## src/rtl/button_event.sv

```systemverilog
// Press-pattern decoder for a debounced button: short, long,
// auto-repeat and double-click events as one-cycle pulses.
`timescale 1ns/1ps
module button_event #(
  parameter int clk_freq      = 95000,
  parameter int long_press_ms = 800,
  parameter int double_gap_ms = 250,
  parameter int repeat_ms     = 200
) (
  input  logic clk,
  input  logic rst,
  input  logic button_in,
  output logic pressed,
  output logic evt_short,
  output logic evt_long,
  output logic evt_repeat,
  output logic evt_double
);

  localparam int MAX_LG = (long_press_ms > double_gap_ms)
                        ? long_press_ms : double_gap_ms;
  localparam int MAX_MS = (MAX_LG > repeat_ms) ? MAX_LG : repeat_ms;
  localparam int MW = $clog2(MAX_MS + 1);
  localparam int PW = (clk_freq > 1) ? $clog2(clk_freq) : 1;

  localparam logic [PW-1:0] P_LAST = PW'(clk_freq - 1);
  localparam logic [MW-1:0] MS_MAX = '1;
  localparam logic [MW-1:0] LONG_LAST = MW'(long_press_ms - 1);
  localparam logic [MW-1:0] GAP_LAST =
    MW'((double_gap_ms > 0) ? double_gap_ms - 1 : 0);
  localparam logic [MW-1:0] REP_LAST =
    MW'((repeat_ms > 0) ? repeat_ms - 1 : 0);
  localparam bit GAP_EN = (double_gap_ms != 0);
  localparam bit REP_EN = (repeat_ms != 0);

  typedef enum logic [2:0] {
    IDLE, PRESS1, HOLD, GAP, WAIT_REL
  } state_t;

  state_t state, state_nx;

  logic lvl, lvl_d;
  logic rise, fall;
  logic [PW-1:0] presc;
  logic [MW-1:0] ms_cnt;
  logic tick, restart;
  logic long_to, gap_to, rep_to;
  logic short_nx, long_nx, rep_nx, dbl_nx;

  assign rise    = lvl & ~lvl_d;
  assign fall    = ~lvl & lvl_d;
  assign pressed = lvl_d;

  // A timeout of N ms fires on the wrap that would make ms_cnt reach N
  assign tick    = (presc == P_LAST);
  assign long_to = tick && (ms_cnt == LONG_LAST);
  assign gap_to  = GAP_EN && tick && (ms_cnt == GAP_LAST);
  assign rep_to  = REP_EN && tick && (ms_cnt == REP_LAST);

  always_comb begin
    state_nx = state;
    short_nx = 1'b0;
    long_nx  = 1'b0;
    rep_nx   = 1'b0;
    dbl_nx   = 1'b0;
    restart  = 1'b0;
    unique case (state)
      IDLE: begin
        if (rise) state_nx = PRESS1;
      end
      PRESS1: begin
        if (fall) begin
          if (GAP_EN) begin
            state_nx = GAP;
          end else begin
            short_nx = 1'b1;
            state_nx = IDLE;
          end
        end else if (long_to) begin
          long_nx  = 1'b1;
          state_nx = HOLD;
        end
      end
      HOLD: begin
        if (fall) begin
          state_nx = IDLE;
        end else if (rep_to) begin
          rep_nx  = 1'b1;
          restart = 1'b1;
        end
      end
      GAP: begin
        if (rise) begin
          dbl_nx   = 1'b1;
          state_nx = WAIT_REL;
        end else if (gap_to) begin
          short_nx = 1'b1;
          state_nx = IDLE;
        end
      end
      WAIT_REL: begin
        if (fall) state_nx = IDLE;
      end
      default: state_nx = IDLE;
    endcase
    if (state_nx != state) restart = 1'b1;
  end

  always_ff @(posedge clk) begin
    if (rst) begin
      state      <= IDLE;
      lvl        <= 1'b0;
      lvl_d      <= 1'b0;
      presc      <= '0;
      ms_cnt     <= '0;
      evt_short  <= 1'b0;
      evt_long   <= 1'b0;
      evt_repeat <= 1'b0;
      evt_double <= 1'b0;
    end else begin
      state      <= state_nx;
      lvl        <= button_in;
      lvl_d      <= lvl;
      evt_short  <= short_nx;
      evt_long   <= long_nx;
      evt_repeat <= rep_nx;
      evt_double <= dbl_nx;
      if (restart) begin
        presc  <= '0;
        ms_cnt <= '0;
      end else if (tick) begin
        presc <= '0;
        if (ms_cnt != MS_MAX) ms_cnt <= ms_cnt + 1'b1;
      end else begin
        presc <= presc + 1'b1;
      end
    end
  end

endmodule
```

## config.mk

```make
export PLATFORM = ihp-sg13g2
export DESIGN_NAME = button_event
export DESIGN_NICKNAME = d
export VERILOG_FILES = /design/src/rtl/button_event.sv
export SDC_FILE = /design/constraint.sdc
export NUM_CORES = 1
export LEC_CHECK = 0
export ABC_AREA = 1
export BUFFER_PORTS_ARGS = -buffer_cell sg13g2_buf_4
export CAP_MARGIN = 25
export CORE_ASPECT_RATIO = 1.25
export CORE_MARGIN = 22
export CORE_UTILIZATION = 42
export CTS_CLUSTER_SIZE = 6
export DETAILED_ROUTE_END_ITERATION = 7
export PLACE_DENSITY = 0.61
export SYNTH_ARGS = -nofsm -noshare
export SYNTH_HDL_FRONTEND = slang
export SYNTH_SLANG_ARGS = --single-unit
```

## constraint.sdc

```tcl
create_clock -name clk -period 2.3 [get_ports clk]
set_clock_uncertainty 0.2 [all_clocks]
set_input_delay 0.345 -clock clk [delete_from_list [all_inputs] [get_ports clk]]
set_output_delay 0.345 -clock clk [all_outputs]
set_load 0.02 [all_outputs]
```

### Yosys cells after proc, flatten, opt, wreduce, memory -nomap -nowiden

Cells that the tools add are included.

* add/subtract/negate cells: 2
* equality and inequality tests: 10
* multiplexer cells: 14
* bitwise logic cells: 6
* reductions and logical operators: 11

Operators with widths (count)
* 10-bit by 8-bit == test with 1-bit output (second input constant): 2
* 3-bit 2-to-1 mux: 6
* 17-bit by 1-bit adder with 17-bit output (second input constant): 1
* 17-bit == test (second input constant): 1
* 3-bit case mux with 4 select lines: 1
* 10-bit by 1-bit adder with 10-bit output (second input constant): 1
* 10-bit == test (second input constant): 1
* 10-bit != test (second input constant): 1
* 3-bit OR reduction: 3
* 1-bit 2-to-1 mux: 7
* 3-bit by 2-bit == test with 1-bit output (second input constant): 2
* 2-bit OR reduction: 3
* 1-bit inverter: 4
* 3-bit by 1-bit == test with 1-bit output (second input constant): 1
* 3-bit == test (second input constant): 1
* 1-bit logical AND: 3
* 3-bit zero test: 1
* 3-bit != test: 1
* 1-bit AND: 2
* 2-bit AND reduction: 1

* register bits: 36
* input bits: 3
* output and inout port bits: 5
* word-level logic and storage cells: 52

### Depth between registers and ports, before layout

Gate-level depths: netlist (run 1).

* depth after elaboration: 8
* gate-level depth with buffers: 13
* gate-level depth less buffers: 13

### Least setup slack after synthesis (run 1)

Ideal clock, no wire load.

* path type: register to register
* start: register presc[0]
* end: register presc[16]
* library setup time: 119 ps
* arrival time: 1263 ps
* required time: 1981 ps
* path slack: 718 ps
* cell stages (with the launch flop): 10
* path buffers: 0
* clock period less this slack: 1582 ps
* path through: dfrbpq_1 -> nand2_2 -> nor3_2 -> nand4_1 -> nor3_2 -> nand4_1 -> nor3_2 -> nand3_1 -> nand2_1 -> nor2b_2

* longest elaborated chain between the ends: 8
* elaborated cells between the ends (all ways): 16
* those cells by class: 1 x add/sub; 2 x eq/ne; 9 x mux; 4 x reduce/logical

RTL lines
* from (decl): line 44 `logic [PW-1:0] presc;`
* from (signal assigned): line 135 `presc <= presc + 1'b1;`
* 17-bit == test: line 55 `assign tick = (presc == P_LAST);`
* 1-bit logical AND (on tied branches): line 56, 57
* 3-bit 2-to-1 mux (on tied branches): line 79, 96
* 3-bit 2-to-1 mux (on tied branches): line 72, 93
* 3-bit case mux with 4 select lines: line 67 `unique case (state)`
* 3-bit != test: line 106 `if (state_nx != state) restart = 1'b1;`
* 1-bit 2-to-1 mux: line 106
* 3-bit OR reduction (no source line)

Parallel ways exist; a longest one is shown, timed or not.
A chain may end at the register's enable or synchronous reset.

### Worst setup path after layout (run 1)

* start: register presc[12]
* end: register presc[7]

* longest elaborated chain between the ends: 8
* elaborated cells between the ends (all ways): 15
* those cells by class: 2 x eq/ne; 9 x mux; 4 x reduce/logical

RTL lines (line)
* 17-bit == test *: 55
* 1-bit logical AND (on tied branches): 56, 57
* 3-bit 2-to-1 mux (on tied branches): 79, 96
* 3-bit 2-to-1 mux (on tied branches): 72, 93
* 3-bit case mux with 4 select lines: 67
* 3-bit != test: 106
* 1-bit 2-to-1 mux: 106
* 3-bit OR reduction (no source line) *

Every way passes the cells marked *; elsewhere a longest branch is shown, timed or not.

==> flow_summary.toml, run 1 <==
[run_status]
status = "finished clean"

[synthesis]
synthCells = 226
synth_largest_area_cell = "dfrbpq_1"
syn_area_sq_um = 3320
synth_area_per_cell_sq_um = 14.7
yosys.area.top_type_share_pct = 53.1
netlist-cell-type-count = 22
synth-seq-cells = 36
ys_seq_area_share_pct = 53.1
synth.area.top_cells = "dfrbpq_1 (53%), nor2_1 (9.0%), nor3_1 (7.9%), inv_1 (6.7%), nand3_1 (3.8%)"
yosysWarnings = 1

[worst_setup_path]
critPathLaunchType = "flip-flop"
crit_arrival_ns = 1.80
worstPathRequired_ns = 2.21
path_delay_family = "simple AND/OR/NAND/NOR gates"
crit_start = "presc[12]$_SDFF_PP0_"
worstReg2RegStart = "presc[12]$_SDFF_PP0_"
crit_slowest_cell = "nor3_1"
path_cells = "inv_1 -> nor4_1 -> nand4_1 -> nor3_1 -> nand2_1 -> a21oi_1 -> nand2_1 -> nand3_1 -> buf_1 -> nor3_1"
critPathCaptureType = "flip-flop"
slowest_delay_ns = 0.27
path_class = "reg -> reg"
crit_fanout = 7
crit_buf_inv = 2

[route]
drt_iter0_markers = 45
drt_pass1_iterations = 4
ant_nets = 0
totalWireLength_microns = 4650
vias = 1460
wl_per_cell_microns = 16.5
vias_per_cell = 5.20
drc = 0

[clock_tree]
ctsResizeCount = 0
ctsLongestPathBuffers = 2
cts_setup_buffers = 0
cts_tree = "built"
clock_sinks = 36
clockRootBuffer = "buf_4"
insertion_delay_ns = 0.23
numCtsBuffers = 9
cts-hold-fix-buffers = 0
clkTransAtPathRegs_ns = 0.04
h-tree-depth = 3

[global_routing]
antenna_found_initial = 0
overflow = 0
first_global_vias = 1450
grt_pass1_wl_microns = 8040
track_usage_pct = 4.15
grt_max_degree = 9

[run]
drv_cap = 0

[finish]
drive_above_1_share_pct = 7.47
fin_util_pct = 48.9
layout_common_cells = "inv_1 (45), nor2_1 (41), dfrbpq_1 (36), tiehi (36), nor3_1 (29)"
antenna_cells = 0
nets = 282
fillers = 469
area_growth_pct = 14.5
final_common_cell = "inv_1"
final_cell_area_sq_um = 3810

[floorplan]
dieArea_sq_um = 17700
tapCellCount = 0
dieHeight_microns = 143
ios = 8
core_area_sq_um = 7780
placement_rows = 26
die_w_microns = 124
start_util_pct = 42.7

[sta]
slew_viol_final = 0
hold_viol = 0
grt_setup_unrepaired = "false"
fin_ws_ns = 0.414
worstMarginPinSlew_ns = 0.291
fmax_mhz = 530
drv_fanout = 0
setup_viol = 0
fin_crit_sh_pct = 82.0
min_period_ns = 1.89
max-slew-margin-rel_pct = 88.4
setup_tns_ns = 0

[power_and_ir_drop]
ir_drop_v = 0.00220
p_leak_nw = 257
total_power_mw = 1.18
p_per_area_nw_per_um2 = 310

[placement]
dp_hpwl_microns = 3600
gp_congestion = 0.479
numPortBuffers = 7
pre_cts_ws_ns = 0.382
dpl-instance-area_sq_um = 3650

[min_path]
hold_start = "button_in"
worstHoldPathType = "in -> reg"
==> synth_stat cells (all sizes together) <==
| cell | count |
|---|---|
| buf | 4 |
| inv | 41 |
| nor2 | 41 |
| nor4 | 9 |
| o21ai | 3 |
| nand4 | 7 |
| dfrbpq | 36 |
| nor3 | 32 |
| xnor2 | 2 |
| tiehi | 1 |
| nor2b | 4 |
| and2 | 3 |
| nand3 | 14 |
| a21oi | 12 |
| nand3b | 1 |
| nand2 | 16 |
==> state kept, by name (all words and copies together) (netlist names) <==
name	flops
evt_double	1
evt_long	1
evt_repeat	1
evt_short	1
lvl	1
ms_cnt	10
presc	17
pressed	1
state	3
==> worst paths after layout <==
check             slack, ns             endpoint  cells after the start
hold / removal         0.06       lvl$_SDFF_PP0_                      2
setup reg to reg       0.41  presc[7]$_SDFF_PP0_                     10
setup / recovery       0.41  presc[7]$_SDFF_PP0_                     10
hold reg to reg        0.08   pressed$_SDFF_PP0_                      2
==> per-stage QoR <==
stage | hold slack, ns | std cells
finish | 0.0649 | 281
CTS | 0.0516 | 281
floorplan | 0.0561 | 261
global route | 0.0413 | 281
global placement | 0.0650 | 268
detailed placement | 0.0706 | 268
==> worst register-to-register path, stage delays in order (launching register included) <==
cell and delay [ns]:
dfrbpq_1 0.19, inv_1 0.08, nor4_1 0.16, nand4_1 0.13, nor3_1 0.27, nand2_1 0.17, a21oi_1 0.13, nand2_1 0.08
nand3_1 0.11, buf_1 0.18, nor3_1 0.06
==> where the power goes <==
group | internal [mW] | switching (mW) | total, mW
sequential | 0.853 | 0.00265 | 0.855
combinational | 0.00882 | 0.0225 | 0.0314
clock | 0.148 | 0.145 | 0.293
total | 1.01 | 0.170 | 1.18
==> final cells by class <==
type                            instances  area [sq um]  share of cell area (%)
Sequential cell                        36          1760                    46.3
Multi-Input combinational cell        144          1280                    33.5
Tie cell                               36           261                    6.86
Inverter                               41           223                    5.86
Clock buffer                            9           131                    3.43
Timing Repair Buffer                   11           131                    3.43
Clock inverter                          4          21.8                   0.572
==> layer usage <==
layer | wire [microns] | GRT usage [%] | vias up
Metal1 | - | - | 841
Metal2 | 2810 | 12.1 | 599
Metal3 | 1750 | 5.52 | 20
Metal4 | 89 | 0 | 0
Metal5 | 0 | 0 | -
==> cells by family (layout without fill, tap and decap cells) <==
group	Yosys count	in the layout	share of synthesized area [%]
AO/OA/AOI/OAI	15	15	4.09
XOR/XNOR	2	2	0.873
buffers and inverters	45	65	8.35
flip-flops	36	36	53.1
other	1	36	0.218
AND/OR/NAND/NOR	127	127	33.4
Power figures use the tool's default switching activity.
==> inputs of run 2 (changes only) <==
Settings changed: ABC_AREA 1 to 0, PLACE_DENSITY 0.61 to 0.63.
Clock period 2.3 ns to 1.65 ns, I/O delays scaled along.
==> run 2 against run 1 <==
  * Count of clock-buffer cells in the layout unchanged
  * First-iteration DRC count up 4.4%
  * Critical path depth down 3
  * Power up 42%
  * Critical path type unchanged
  * Critical endpoint is now ms_cnt[6]$_SDFFE_PP0P_
  * Largest power group unchanged
  * Highest routed layer unchanged
==> flow_summary.toml, run 2 <==
[worst_setup_path]
worstPathRequired_ns = 1.55
crit_arrival_ns = 1.43
crit_fanout = 8
path_cells = "or4_1 -> nor4_2 -> nand3b_1 -> buf_2 -> buf_1 -> o21ai_1 -> a221oi_1"
slowest_delay_ns = 0.23
critPathCaptureType = "flip-flop"
critPathLaunchType = "flip-flop"
crit_slowest_cell = "or4_1"
path_class = "reg -> reg"

[min_path]
worstHoldPathType = "reg -> reg"

[route]
wl_metal4_microns = 86
wl_metal2_microns = 3260
vias_per_cell = 5.59
vias = 1611
dr_wl_metal3_microns = 2050
ant_nets = 0
drt_pass1_iterations = 4
drc = 0
totalWireLength_microns = 5400
drt_iter0_markers = 47
wl_per_cell_microns = 18.8

[finish]
reg_top3 = "presc (17), ms_cnt (10), state (3)"
fin_util_pct = 52.0
largest-register = "presc"
fin_cells = 288
layout_common_cells = "dfrbpq_1 (36), tiehi (36), nor2_1 (29), buf_1 (20), nand2_1 (18)"
largest_register_ffs = 17
antenna_cells = 0
area_growth_pct = 17.8
drive_above_1_share_pct = 7.99
nets = 289

[clock_tree]
cts_setup_buffers = 0
insertion_delay_ns = 0.23
clockRootBuffer = "buf_4"
ctsLongestPathBuffers = 2
cts_tree = "built"
clock_sinks = 36
clkTransAtPathRegs_ns = 0.04
h-tree-depth = 3
numCtsBuffers = 9

[sta]
setup_tns_ns = 0
drv_fanout = 0
fin_hold_ws_ns = 0.105
fmax_mhz = 654
grt_setup_unrepaired = "false"
max-slew-margin-rel_pct = 89.3
worstMarginPinSlew_ns = 0.269
slew_viol_final = 0
hold_viol = 0
min_period_ns = 1.53
fin_crit_sh_pct = 92.6
setup_viol = 0

[synthesis]
yosysWarnings = 1
synth-seq-cells = 36
netlist-cell-type-count = 31
synth_most_common_cell = "dfrbpq_1"
synthCells = 215
yosys.area.top_type_share_pct = 49.8
synth.area.top_cells = "dfrbpq_1 (50%), nor2_1 (5.9%), xnor2_1 (4.9%), nand2_1 (3.7%), o21ai_1 (2.8%)"
syn_area_sq_um = 3540
synth_flop_cell = "dfrbpq_1"
synth_largest_area_cell = "dfrbpq_1"
ys_seq_area_share_pct = 49.8
synthTopCellsByCount = "dfrbpq_1 (36), nor2_1 (29), nand2_1 (18), xnor2_1 (12), o21ai_1 (11)"
synth_area_per_cell_sq_um = 16.5

[global_routing]
overflow = 0
track_usage_pct = 4.39
grt_pass1_wl_microns = 8830
first_global_vias = 1540
grt_max_degree = 9
antenna_found_initial = 0

[floorplan]
dieHeight_microns = 147
start_util_pct = 44.1
die_w_microns = 126
core_area_sq_um = 8020
dieArea_sq_um = 18500
placement_rows = 26
ios = 8
tapCellCount = 0

[power_and_ir_drop]
total_power_mw = 1.67
ir_drop_v = 0.00249
p_leak_nw = 248
p_per_area_nw_per_um2 = 401

[run_status]
status = "finished clean"

[placement]
dp_hpwl_microns = 4080
dpl.cell_count = 273
gp_congestion = 0.453
numPortBuffers = 7

[run]
drv_cap = 0
[run 2: routing by layer]
metal	global-route usage, %	vias up	part of all wire (%)
Metal1	-	894	-
Metal2	12.5	691	60
Metal3	5.87	26	38
Metal4	0	0	1.6
Metal5	0	-	0
[run 2: metrics by stage]
step / setup WS, ns / cell area, sq um
floorplan: 0.195 / 3790
global placement: 0.133 / 3980
detailed placement: 0.107 / 3980
CTS: 0.0920 / 4170
global route: 0.00157 / 4170
finish: 0.122 / 4170
[run 2: area by class of cell]
| class | instances | area (sq um) |
|---|---|---|
| fill | 493 | 3850 |
| sequential | 36 | 1760 |
| multi-input combinational | 164 | 1650 |
| timing repair buffer | 31 | 298 |
| tie | 36 | 261 |
| clock buffer | 9 | 131 |
| inverter | 8 | 43.5 |
| clock inverter | 4 | 21.8 |
[run 2: worst max-delay path, delay by kind of cell (launching register included)]
| family | cells | cell delay [ns] |
|---|---|---|
| AO/OA/AOI/OAI | 2 | 0.19 |
| buffers and inverters | 2 | 0.24 |
| flip-flops | 1 | 0.18 |
| AND/OR/NAND/NOR | 3 | 0.59 |
[run 2: worst paths after layout]
check                           depth (start not counted)              startpoint                     end  slack (ns)
worst min register to register                          2  ms_cnt[9]$_SDFFE_PP0P_  ms_cnt[9]$_SDFFE_PP0P_        0.11
worst max-delay path                                    7    presc[10]$_SDFF_PP0_  ms_cnt[6]$_SDFFE_PP0P_        0.12
worst max register to register                          7    presc[10]$_SDFF_PP0_  ms_cnt[6]$_SDFFE_PP0P_        0.12
worst min-delay path                                    2  ms_cnt[9]$_SDFFE_PP0P_  ms_cnt[9]$_SDFFE_PP0P_        0.11
[run 2: power breakdown]
part / switching (mW) / internal (mW) / total, mW
Combinational: 0.0380 / 0.0221 / 0.0601
Sequential: 0.00572 / 1.19 / 1.20
Clock: 0.208 / 0.207 / 0.415
[run 2: cell families after synthesis]
group                  count (synthesis)  synth area share, %
AO/OA/AOI/OAI                         29                 8.35
flip-flops                            36                 49.8
XOR/XNOR                              17                 6.97
AND/OR/NAND/NOR                      118                 31.4
other                                  1                0.205
buffers and inverters                 14                 3.28
[run 2: repair_timing]
action	4_1_cts	5_1_grt
gates resized for setup	0	1
setup endpoints to repair	0	2
hold buffers	2	0
hold endpoints to repair	3	0
==> inputs of run 3 (changes only) <==
Settings changed: CTS_BUF_LIST set to sg13g2_buf_8 sg13g2_buf_16.
==> run 3 against run 2 <==
  * Combinational power decreased by 5.5%
  * Highest routed layer is now Metal5
  * Worst hold slack got worse by 0.090 ns
  * Count of clock-buffer cells in the layout unchanged
  * Final area increased by 1.2%
  * Clock power increased by 55%
  * Cell count decreased by 0.69%
  * Sequential share of layout area decreased by 0.49 points
  * Utilization increased by 0.61 points
  * Sequential power about the same
  * Critical path depth decreased by 1
==> flow_summary.toml, run 3 (synthesized netlist as in run 2, its figures left out) <==
[run_status]
status = "finished clean"

[sta]
worstMarginPinSlew_ns = 0.270
setup_tns_ns = 0
slew_viol_final = 0
fmax_mhz = 661
setup_viol = 0
max-slew-margin-rel_pct = 89.2
fin_crit_sh_pct = 91.7
grt_setup_unrepaired = "false"
fin_hold_ws_ns = 0.0149
min_period_ns = 1.51
hold_viol = 0
drv_fanout = 0
fin_ws_ns = 0.137

[floorplan]
core_area_sq_um = 8020
placement_rows = 26
tapCellCount = 0
die_w_microns = 126
ios = 8
dieArea_sq_um = 18500
start_util_pct = 44.1
dieHeight_microns = 147

[min_path]
hold_start = "rst"
min_path_cells = 2
worstHoldPathType = "in -> reg"
holdPathEnd = "pressed$_SDFF_PP0_"

[route]
vias = 1601
wl_per_cell_microns = 18.6
drt_pass1_iterations = 4
vias_per_cell = 5.60
drc = 0
drt_iter0_markers = 70
totalWireLength_microns = 5310
ant_nets = 0

[finish]
area_growth_pct = 19.2
nets = 287
antenna_cells = 0
largest_register_ffs = 17
largest-register = "presc"
reg_top3 = "presc (17), ms_cnt (10), state (3)"
layout_common_cells = "dfrbpq_1 (36), tiehi (36), nor2_1 (29), buf_1 (20), nand2_1 (18)"
final_cell_area_sq_um = 4220
drive_above_1_share_pct = 8.04

[worst_setup_path]
crit_fanout = 8
worstPathRequired_ns = 1.48
critPathCaptureType = "flip-flop"
reg2reg_slack_ns = 0.14
path_class = "reg -> reg"
timing.rr.end = "ms_cnt[3]$_SDFFE_PP0P_"
critPathLaunchType = "flip-flop"
crit_arrival_ns = 1.34
worstReg2RegStart = "presc[10]$_SDFF_PP0_"
crit_start = "presc[10]$_SDFF_PP0_"
reg2regPathDepth = 6

[global_routing]
grt_pass1_wl_microns = 8800
track_usage_pct = 4.39
overflow = 0
first_global_vias = 1526
grt_max_degree = 9
antenna_found_initial = 0

[power_and_ir_drop]
p_per_area_nw_per_um2 = 450
p_leak_nw = 249
total_power_mw = 1.90
ir_drop_v = 0.00442

[clock_tree]
h-tree-depth = 3
cts_tree = "built"
ctsLongestPathBuffers = 2
clockRootBuffer = "buf_8"
clock_sinks = 36
insertion_delay_ns = 0.17
numCtsBuffers = 9
clkTransAtPathRegs_ns = 0.03

[placement]
gp_congestion = 0.453
dpl-instance-area_sq_um = 3980
pre_cts_ws_ns = 0.107
dp_hpwl_microns = 4080
numPortBuffers = 7

[run]
drv_cap = 0
run 3: final cells by class:
cell class	count	area [sq um]
Sequential cell	36	1760
Tie cell	36	261
Timing Repair Buffer	29	265
Clock inverter	4	21.8
Inverter	8	43.5
Fill cell	482	3800
Multi-Input combinational cell	164	1650
Clock buffer	9	212
run 3: through the flow:
stage,cells,util [%]
CTS,286,52.6
floorplan,250,-
global placement,273,49.7
global route,286,52.6
finish,286,52.6
detailed placement,273,49.7
run 3: how the worst max path moves through the flow:
stage	end
floorplan	ms_cnt[7]$_SDFFE_PP0P_
CTS	ms_cnt[6]$_SDFFE_PP0P_
finish	ms_cnt[3]$_SDFFE_PP0P_
global route	ms_cnt[3]$_SDFFE_PP0P_
detailed placement	ms_cnt[6]$_SDFFE_PP0P_
global placement	ms_cnt[7]$_SDFFE_PP0P_
run 3: what timing repair did:
action	4_1_cts	5_1_grt
hold buffers	0	0
resized for setup	0	1
setup buffers	0	0
setup endpoints to repair	0	1
run 3: power by group:
group | internal (mW) | switching (mW)
logic | 0.0196 | 0.0372
registers | 1.19 | 0.00551
clock network | 0.407 | 0.236
total | 1.62 | 0.278
run 3: routing by layer:
layer,vias up,part of all wire (%),wire (microns),global-route usage (%)
Metal5,-,0.47,25,0
Metal4,2,2.4,128,0
Metal3,23,38,2000,5.62
Metal2,682,59,3150,12.8
Metal1,894,-,-,-
run 3: critical path: stages (launching register included):
cell	delay, ns
dfrbpq_1	0.17
or4_1	0.23
nor4_2	0.22
nand3b_1	0.14
buf_2	0.14
or3_1	0.14
a221oi_1	0.14
